File: src/rtl/dmem_arbiter.sv
// dmem_arbiter: shares one data memory between the CPU and the debug port.
// Ports: C_* CPU port, D_* debug port (D_LOCK = burst lock), M_* memory side.
// The optional fair mode is enabled with the macro DMEM_ARB_FAIR_EN.
module dmem_arbiter #(
  parameter int ADDR_W       = 32,
  parameter int DATA_W       = 32,
  parameter int STARVE_LIMIT = 8
) (
  input  logic                CLK,
  input  logic                RSTN,
  input  logic                C_REQ,
  input  logic [DATA_W/8-1:0] C_WE,
  input  logic [ADDR_W-1:0]   C_ADDR,
  input  logic [DATA_W-1:0]   C_WDATA,
  output logic                C_GNT,
  output logic                C_RVALID,
  output logic [DATA_W-1:0]   C_RDATA,
  input  logic                D_REQ,
  input  logic [DATA_W/8-1:0] D_WE,
  input  logic [ADDR_W-1:0]   D_ADDR,
  input  logic [DATA_W-1:0]   D_WDATA,
  output logic                D_GNT,
  output logic                D_RVALID,
  output logic [DATA_W-1:0]   D_RDATA,
  input  logic                D_LOCK,
  output logic [ADDR_W-1:0]   M_ADDR,
  output logic [DATA_W/8-1:0] M_WE,
  output logic                M_RE,
  output logic [DATA_W-1:0]   M_WDATA,
  input  logic [DATA_W-1:0]   M_RDATA
);

  typedef enum logic [1:0] {
    S_IDLE,
    S_CPU,
    S_DBG,
    S_DBG_LOCKED
  } state_e;

  state_e              state_q;
  logic                pend_q;
  logic                own_q;
  logic [ADDR_W-1:0]   maddr_q;
  logic [DATA_W-1:0]   mwdata_q;
  logic [DATA_W-1:0]   c_rdata_q;
  logic [DATA_W-1:0]   d_rdata_q;
  logic                locked;
  logic                starve_hit;
  logic                d_own;

  assign locked = (state_q == S_DBG_LOCKED);

`ifdef DMEM_ARB_FAIR_EN
  logic [7:0] starve_q;

  assign starve_hit = (starve_q == 8'(STARVE_LIMIT));

  always_ff @(posedge CLK) begin
    if (!RSTN) begin
      starve_q <= '0;
    end else if (D_GNT || !D_REQ) begin
      starve_q <= '0;
    end else if (C_GNT && starve_q != 8'hFF) begin
      starve_q <= starve_q + 8'd1;
    end
  end
`else
  logic unused_limit;

  assign unused_limit = ^32'(STARVE_LIMIT);
  assign starve_hit   = 1'b0;
`endif

  // Grants are gated by reset so nothing reaches memory while held.
  assign C_GNT = RSTN & ~locked & C_REQ & ~(D_REQ & starve_hit);
  assign D_GNT = RSTN & D_REQ & ~C_GNT;

  // While locked the debug port owns the memory even when idle.
  assign d_own = D_GNT | locked;

  always_comb begin
    M_ADDR  = maddr_q;
    M_WDATA = mwdata_q;
    M_WE    = '0;
    M_RE    = 1'b0;
    if (C_GNT) begin
      M_ADDR  = C_ADDR;
      M_WDATA = C_WDATA;
      M_WE    = C_WE;
      M_RE    = (C_WE == '0);
    end else if (D_GNT) begin
      M_ADDR  = D_ADDR;
      M_WDATA = D_WDATA;
      M_WE    = D_WE;
      M_RE    = (D_WE == '0);
    end
  end

  // A read in flight when reset hits is dropped.
  assign C_RVALID = RSTN & pend_q & ~own_q;
  assign D_RVALID = RSTN & pend_q & own_q;
  assign C_RDATA  = C_RVALID ? M_RDATA : c_rdata_q;
  assign D_RDATA  = D_RVALID ? M_RDATA : d_rdata_q;

  always_ff @(posedge CLK) begin
    if (!RSTN) begin
      state_q   <= S_IDLE;
      pend_q    <= 1'b0;
      own_q     <= 1'b0;
      maddr_q   <= '0;
      mwdata_q  <= '0;
      c_rdata_q <= '0;
      d_rdata_q <= '0;
    end else begin
      unique case (1'b1)
        d_own:   state_q <= D_LOCK ? S_DBG_LOCKED : S_DBG;
        C_GNT:   state_q <= S_CPU;
        default: state_q <= state_q;
      endcase
      pend_q    <= M_RE;
      own_q     <= D_GNT;
      maddr_q   <= M_ADDR;
      mwdata_q  <= M_WDATA;
      c_rdata_q <= C_RDATA;
      d_rdata_q <= D_RDATA;
    end
  end

endmodule
File: config.mk
export PLATFORM = asap7
export DESIGN_NAME = dmem_arbiter
export DESIGN_NICKNAME = d
export VERILOG_FILES = /design/src/rtl/dmem_arbiter.sv
export SDC_FILE = /design/constraint.sdc
export NUM_CORES = 1
export LEC_CHECK = 0
export BUFFER_PORTS_ARGS = -buffer_cell BUFx2_ASAP7_75t_R
export CAP_MARGIN = 40
export CORE_UTILIZATION = 54
export CORNER = TC
export CTS_BUF_LIST = BUFx8_ASAP7_75t_R
export CTS_CLUSTER_SIZE = 20
export DETAILED_ROUTE_END_ITERATION = 10
export PLACE_DENSITY = 0.81
export SETUP_SLACK_MARGIN = 50.0
export SKIP_LAST_GASP = 1
export SYNTH_ARGS = -nofsm -noshare
export SYNTH_HDL_FRONTEND = slang
export SYNTH_SLANG_ARGS = --single-unit
File: constraint.sdc
# times in ps, capacitances in fF
create_clock -name CLK -period 297 [get_ports CLK]
set_clock_uncertainty 20 [all_clocks]
set_input_delay 29.7 -clock CLK [delete_from_list [all_inputs] [get_ports CLK]]
set_output_delay 29.7 -clock CLK [all_outputs]
set_load 2 [all_outputs]
==> results of run 1 <==
[where the power goes]
part	internal (W)	leakage [nW]	switching, W
logic	0.000245	159	0.000187
clock network	0.000229	6.18	0.000263
registers	0.000553	29.5	0.0000199
[state kept, by name (all words and copies together) (netlist names)]
| name | count |
|---|---|
| pend_q | 1 |
| d_rdata_q | 32 |
| c_rdata_q | 32 |
| mwdata_q | 32 |
| state_q | 2 |
| own_q | 1 |
| maddr_q | 32 |
[cells in the mapped netlist, drive strengths merged]
library cell / number / area, um^2
NOR2: 65 / 5.69
AND2: 69 / 6.04
OA21: 128 / 13.1
AND3: 72 / 6.30
BUF: 124 / 9.72
AO21: 5 / 0.437
DFFHQN: 132 / 38.5
OA211: 130 / 15.2
INV: 70 / 3.08
OR3: 129 / 11.3
OAI21: 3 / 0.350
OR4: 67 / 6.84
AOI21: 64 / 7.46
[layout make-up]
type	count	area share, %
clock buffers	17	1.69
well taps	110	1.82
flip-flops and latches	132	21.9
clock inverters	15	1.67
multi-input cells	733	41.7
inverters	70	1.80
repair buffers	540	29.5
[worst max-delay path, cell delays in order (launching register included)]
cell      delay [ps]
DFFHQNx1          57
OAI21x1           28
INVx4             25
BUFx12f           28
OR3x1             35
OA21x2            18
BUFx2             22
[per-stage QoR]
stage          total power, W  cell area, um^2  hold slack (ps)  setup slack (ps)  utilization, %
2_1_floorplan        0.000854              124             26.6              46.3               -
3_3_place_gp         0.000951              145             41.2              9.65            64.4
3_5_place_dp         0.000952              145             41.2              5.79            64.4
4_1_cts               0.00148              172            0.301             -36.4            76.4
5_1_grt               0.00153              176           0.0297             -51.2            78.3
6_report              0.00150              176             3.39             -41.2            78.3
[repair_timing]
| action | CTS | global route |
|---|---|---|
| cloned | 27 | 2 |
| pin swaps | 38 | 34 |
| hold buffers | 135 | 3 |
| setup buffers | 21 | 11 |
| endpoints found under the hold margin | 66 | 4 |
| resized for setup | 162 | 59 |
| setup endpoints to repair | 253 | 221 |
[metal layers]
metal,GRT usage (%),part of all wire [%]
M7,0,0.052
M6,0,0
M5,6.54,6.5
M4,5.95,13
M3,29.4,49
M2,30.8,31
[logic make-up (layout without fill, tap and decap cells)]
| family | Yosys count | count (layout) | share of synthesized area, % |
|---|---|---|---|
| buf+inv | 194 | 642 | 10.3 |
| compound gates | 330 | 330 | 29.4 |
| simple gates | 402 | 403 | 29.2 |
| flops | 132 | 132 | 31.1 |
[path summary, 6_finish.rpt]
kind                      start             to  depth (start not counted)
setup / recovery     state_q[1]     M_ADDR[24]                          6
setup reg to reg         pend_q  c_rdata_q[13]                          9
hold reg to reg   d_rdata_q[24]  d_rdata_q[24]                          2
hold / removal      M_RDATA[30]  d_rdata_q[30]                          3
==> impl_table.tex, run 1 <==
\begin{tabular}{lr}
\hline
Metric & Value \\
\hline
\multicolumn{2}{l}{\textbf{Outcome}} \\
\quad Result of the run & finished with violations \\
\quad Violated checks & setup timing \\
\multicolumn{2}{l}{\textbf{Timing}} \\
\quad Slew margin rel. & 37.6\% \\
\quad Worst slew pin tran & 200 ps \\
\quad Slack of the critical path & -41.2 ps \\
\quad Final-layout setup total negative slack & -4105 ps \\
\quad Total count of max-transition violations in the final report & 0 \\
\quad Total setup violations reported at the end of the flow & 143 \\
\quad Shortest period the worst path allows & 338 ps \\
\quad Fmax & 2960 MHz \\
\quad Setup repair after global routing missed its margin & true \\
\quad Final cycle utilization of the critical path & 114\% \\
\quad Final-report hold violation count & 0 \\
\multicolumn{2}{l}{\textbf{Synthesis}} \\
\quad Area of the mapped netlist & 124 um\^{}2 \\
\quad Fraction of the yosys area taken by sequential cells & 31.1\% \\
\quad Post-synthesis average cell area & 0.117 um\^{}2 \\
\quad Post-synthesis net count & 1231 \\
\quad Post-synthesis cell type count & 16 \\
\quad Synth Instances & 1058 \\
\quad Synth warn & 1 \\
\quad Flop and latch count out of synthesis & 132 \\
\multicolumn{2}{l}{\textbf{Floorplan}} \\
\quad Top-Level Pins & 310 \\
\quad Core outline area & 225 um\^{}2 \\
\quad Row Count & 55 \\
\quad Horizontal die dimension & 17.1 um \\
\quad Full die area & 294 um\^{}2 \\
\quad Starting Density & 55.2\% \\
\quad Die H & 17.1 um \\
\multicolumn{2}{l}{\textbf{Power and ir drop}} \\
\quad Leakage power & 195 nW \\
\quad Maximum resistive drop on vdd & 0.00389 V \\
\quad Power density relative to cell area & 8510 mW/mm\^{}2 \\
\multicolumn{2}{l}{\textbf{Place}} \\
\quad Placed insts & 1386 \\
\quad Number of port buffers & 309 \\
\quad Global placement routability congestion & 0.565 \\
\quad DP Wirelength & 2.14 mm \\
\multicolumn{2}{l}{\textbf{Clock network}} \\
\quad Total CTS buffers & 17 \\
\quad Clock H-tree levels & 4 \\
\quad Cell at the root of the clock tree & BUFx8 \\
\quad Clock latency reported for the late side of the worst-skew pair & 63 ps \\
\quad Clock input transition at the sequential cells of the worst setup and hold paths & 19 ps \\
\quad CTS tree & done \\
\quad Sinks on Clock Net & 132 \\
\quad Maximum buffer depth of the clock tree & 2 \\
\multicolumn{2}{l}{\textbf{Worst hold path}} \\
\quad Hold/Removal Path Class & in -> reg \\
\multicolumn{2}{l}{\textbf{Detailed routing}} \\
\quad Total number of vias & 12500 \\
\quad Post-route M2 wirelength & 1.20 mm \\
\quad Drc violations & 0 \\
\quad Drt first pass iters & 4 \\
\quad Mean number of vias per cell & 7.76 \\
\quad Sum of routed wire length over all layers & 3.84 mm \\
\quad Total length of routed M4 wires & 515 um \\
\quad Starting DRC count in detailed routing & 331 \\
\quad Final routed wire length divided by cell count & 2.37 um \\
\quad Count of antenna-violating nets left after detailed routing & 0 \\
\quad Routed wl M3 & 1.87 mm \\
\multicolumn{2}{l}{\textbf{Setup path}} \\
\quad Endpoint arrival time on the critical path & 288 ps \\
\quad Critical path class & reg -> out \\
\quad Crit path capture type & primary output \\
\quad Flop2flop setup slack & -2 ps \\
\quad Worst Path Required & 247 ps \\
\quad Largest fanout on the critical path & 31 \\
\quad Startpoint class of the critical path & flip-flop \\
\multicolumn{2}{l}{\textbf{Final layout}} \\
\quad Layout-stage area growth over the synthesis result & 42.0\% \\
\quad Most common cell after layout, fill and taps aside & BUFx2 \\
\quad Layout fillers & 972 \\
\quad Antenna diode count & 0 \\
\quad Non-filler cells in the finished layout & 1617 \\
\quad Final-stage net count & 1667 \\
\quad Area taken by multi-input logic gates & 73.3 um\^{}2 \\
\quad Register Area & 38.5 um\^{}2 \\
\quad Share of post-route cells with drive strength above 1 & 60.2\% \\
\quad Most frequent cells in the layout & BUFx2, DFFHQNx1, OA211x2 \\
\multicolumn{2}{l}{\textbf{Global route}} \\
\quad Via count of the first global-routing pass & 11600 \\
\quad Pin count of the biggest net entering global routing & 130 \\
\quad Global route total overflow & 0 \\
\quad Global-route wire length before repair & 5.77 mm \\
\quad Total track usage & 14.8\% \\
\multicolumn{2}{l}{\textbf{Job}} \\
\quad MaxCap Viol Count & 0 \\
\hline
\end{tabular}
Power figures use the tool's default switching activity.
==> inputs of run 2 (changes only) <==
--- a/config.mk
+++ b/config.mk
@@ -9,7 +9,7 @@
 export CAP_MARGIN = 40
 export CORE_UTILIZATION = 54
 export CORNER = TC
-export CTS_BUF_LIST = BUFx8_ASAP7_75t_R
+export CTS_BUF_LIST = BUFx2_ASAP7_75t_R BUFx4_ASAP7_75t_R BUFx8_ASAP7_75t_R
 export CTS_CLUSTER_SIZE = 20
 export DETAILED_ROUTE_END_ITERATION = 10
 export PLACE_DENSITY = 0.81
==> run 2 against run 1 <==
- the flow finishes with violations (slew limit, setup timing)
- utilization rose by 4.5 points
- clock power fell by 1%
- sequential share of layout area fell by 1.2 points
- wire length is 13% higher
- via count grew 7.2%
- die area unchanged
- largest power group unchanged
==> impl_table.tex, run 2 (synthesis results as in run 1) <==
\begin{tabular}{lr}
\hline
Metric & Value \\
\hline
\multicolumn{2}{l}{\textbf{Outcome}} \\
\quad Result of the run & finished with violations \\
\quad Violated checks & slew limit, setup timing \\
\multicolumn{2}{l}{\textbf{Place}} \\
\quad DP Wirelength & 2.14 mm \\
\quad Number of port buffers & 309 \\
\quad Global placement routability congestion & 0.565 \\
\multicolumn{2}{l}{\textbf{Clock network}} \\
\quad Clock H-tree levels & 4 \\
\quad Cell at the root of the clock tree & BUFx4 \\
\quad Maximum buffer depth of the clock tree & 2 \\
\quad CTS tree & done \\
\quad Clock latency reported for the late side of the worst-skew pair & 78 ps \\
\quad Clock input transition at the sequential cells of the worst setup and hold paths & 18 ps \\
\quad Sinks on Clock Net & 132 \\
\quad Total CTS buffers & 17 \\
\multicolumn{2}{l}{\textbf{Setup path}} \\
\quad Kind of cell adding the most delay to the critical path & simple AND/OR/NAND/NOR gates \\
\quad Startpoint class of the critical path & primary input \\
\quad Critical path class & in -> out \\
\quad Count of buffering cells on the critical path with inverters included & 3 \\
\quad CP cell instances & BUFx6f > BUFx10 > AND3x1 > OR3x1 > OA21x2 > BUFx2 \\
\quad Worst Path Required & 247 ps \\
\quad Largest fanout on the critical path & 129 \\
\quad Library cell contributing the largest single delay on the critical path & AND3x1 \\
\quad Endpoint arrival time on the critical path & 330 ps \\
\quad Crit path capture type & primary output \\
\quad Slowest stage delay, CP & 65 ps \\
\multicolumn{2}{l}{\textbf{Power and ir drop}} \\
\quad Leakage power & 204 nW \\
\quad Maximum resistive drop on vdd & 0.00324 V \\
\quad Power density relative to cell area & 8220 mW/mm\^{}2 \\
\multicolumn{2}{l}{\textbf{Timing}} \\
\quad Slew margin rel. & -18.7\% \\
\quad Final-report hold violation count & 0 \\
\quad Fmax & 2630 MHz \\
\quad Worst Hold Slack & 2.92 ps \\
\quad Slack of the critical path & -82.9 ps \\
\quad Worst slew pin tran & 380 ps \\
\quad Total count of max-transition violations in the final report & 67 \\
\quad Final cycle utilization of the critical path & 128\% \\
\quad Final-layout setup total negative slack & -6841 ps \\
\quad Total setup violations reported at the end of the flow & 155 \\
\quad Setup repair after global routing missed its margin & true \\
\quad Shortest period the worst path allows & 380 ps \\
\multicolumn{2}{l}{\textbf{Global route}} \\
\quad Total track usage & 16.2\% \\
\quad Global route total overflow & 0 \\
\quad Pin count of the biggest net entering global routing & 130 \\
\quad Via count of the first global-routing pass & 12400 \\
\quad Global-route wire length before repair & 6.29 mm \\
\multicolumn{2}{l}{\textbf{Final layout}} \\
\quad Share of post-route cells with drive strength above 1 & 63.7\% \\
\quad Most frequent cells in the layout & BUFx2, DFFHQNx1, OA211x2 \\
\quad Final-stage net count & 1815 \\
\quad Layout-stage area growth over the synthesis result & 50.2\% \\
\quad Fin util & 82.9\% \\
\quad Antenna diode count & 0 \\
\quad Most common cell after layout, fill and taps aside & BUFx2 \\
\multicolumn{2}{l}{\textbf{Worst hold path}} \\
\quad Hold/Removal Path Class & in -> reg \\
\multicolumn{2}{l}{\textbf{Detailed routing}} \\
\quad Count of antenna-violating nets left after detailed routing & 0 \\
\quad Sum of routed wire length over all layers & 4.32 mm \\
\quad Drc violations & 0 \\
\quad Final routed wire length divided by cell count & 2.45 um \\
\quad Drt first pass iters & 4 \\
\quad Starting DRC count in detailed routing & 311 \\
\quad Post-route M2 wirelength & 1.24 mm \\
\quad Total number of vias & 13500 \\
\quad Total length of routed M4 wires & 605 um \\
\quad Routed wl M3 & 2.21 mm \\
\quad Mean number of vias per cell & 7.62 \\
\multicolumn{2}{l}{\textbf{Job}} \\
\quad MaxCap Viol Count & 0 \\
\multicolumn{2}{l}{\textbf{Floorplan}} \\
\quad Row Count & 55 \\
\quad Horizontal die dimension & 17.1 um \\
\quad Die H & 17.1 um \\
\quad Full die area & 294 um\^{}2 \\
\quad Core outline area & 225 um\^{}2 \\
\quad Starting Density & 55.2\% \\
\quad Top-Level Pins & 310 \\
\hline
\end{tabular}
[run 2: cell types whose count changed in the layout (fill, tap and decap cells not counted), moves of 3 or more]
cell,change
AND2x2,+3
AND2x4,-3
BUFx12f,-4
BUFx2,+147
BUFx3,-4
BUFx4,+3
BUFx4f,+3
BUFx6f,+4
[run 2: repair_timing]
action | in CTS | in global routing
endpoints found under the setup margin | 253 | 240
setup buffers | 20 | 13
pin swaps | 20 | 40
gates resized for setup | 150 | 63
cloned | 22 | 4
hold endpoints to repair | 130 | 4
hold buffers | 284 | 4
[run 2: through the flow]
step | instance area (um^2) | total power, W | worst slack [ps] | cells
2_1_floorplan | 124 | 0.000854 | 46.3 | 1058
3_3_place_gp | 145 | 0.000951 | 9.65 | 1386
3_5_place_dp | 145 | 0.000952 | 5.79 | 1386
4_1_cts | 181 | 0.00151 | -51.9 | 1744
5_1_grt | 186 | 0.00156 | -77.5 | 1765
6_report | 186 | 0.00153 | -82.9 | 1765
[run 2: worst min-delay path, delay by kind of cell]
| family | cells | cell delay (ps) |
|---|---|---|
| AND/OR/NAND/NOR | 2 | 33 |
| buffers and inverters | 1 | 15 |
| AO/OA/AOI/OAI | 1 | 22 |
[run 2: power breakdown]
part | internal, W | switching (W) | total (W)
clock | 0.000222 | 0.000264 | 0.000486
combinational | 0.000269 | 0.000203 | 0.000472
sequential | 0.000553 | 0.0000202 | 0.000573
[run 2: layout make-up]
cell class	count	area, um^2
multi-input combinational	732	72.9
timing repair buffer	689	62.5
fill	837	38.4
tap	110	3.21
clock inverter	15	2.93
clock buffer	17	2.90
sequential	132	38.5
inverter	70	3.13
[run 2: worst paths after layout]
kind	slack, ps	from	endpoint	cells after the start
setup reg to reg	-17	own_q	c_rdata_q[3]	10
hold reg to reg	56	d_rdata_q[24]	d_rdata_q[24]	2
setup / recovery	-83	RSTN	M_ADDR[2]	6
hold / removal	3	D_WDATA[15]	mwdata_q[15]	4
[run 2: layer usage]
metal | vias to the layer above | GRT usage [%] | part of all wire (%)
M7 | - | 0 | 0
M6 | 0 | 0 | 0
M5 | 0 | 6.08 | 6.0
M4 | 245 | 5.68 | 14
M3 | 1396 | 34.3 | 51
M2 | 6856 | 32.5 | 29
M1 | 4954 | - | -
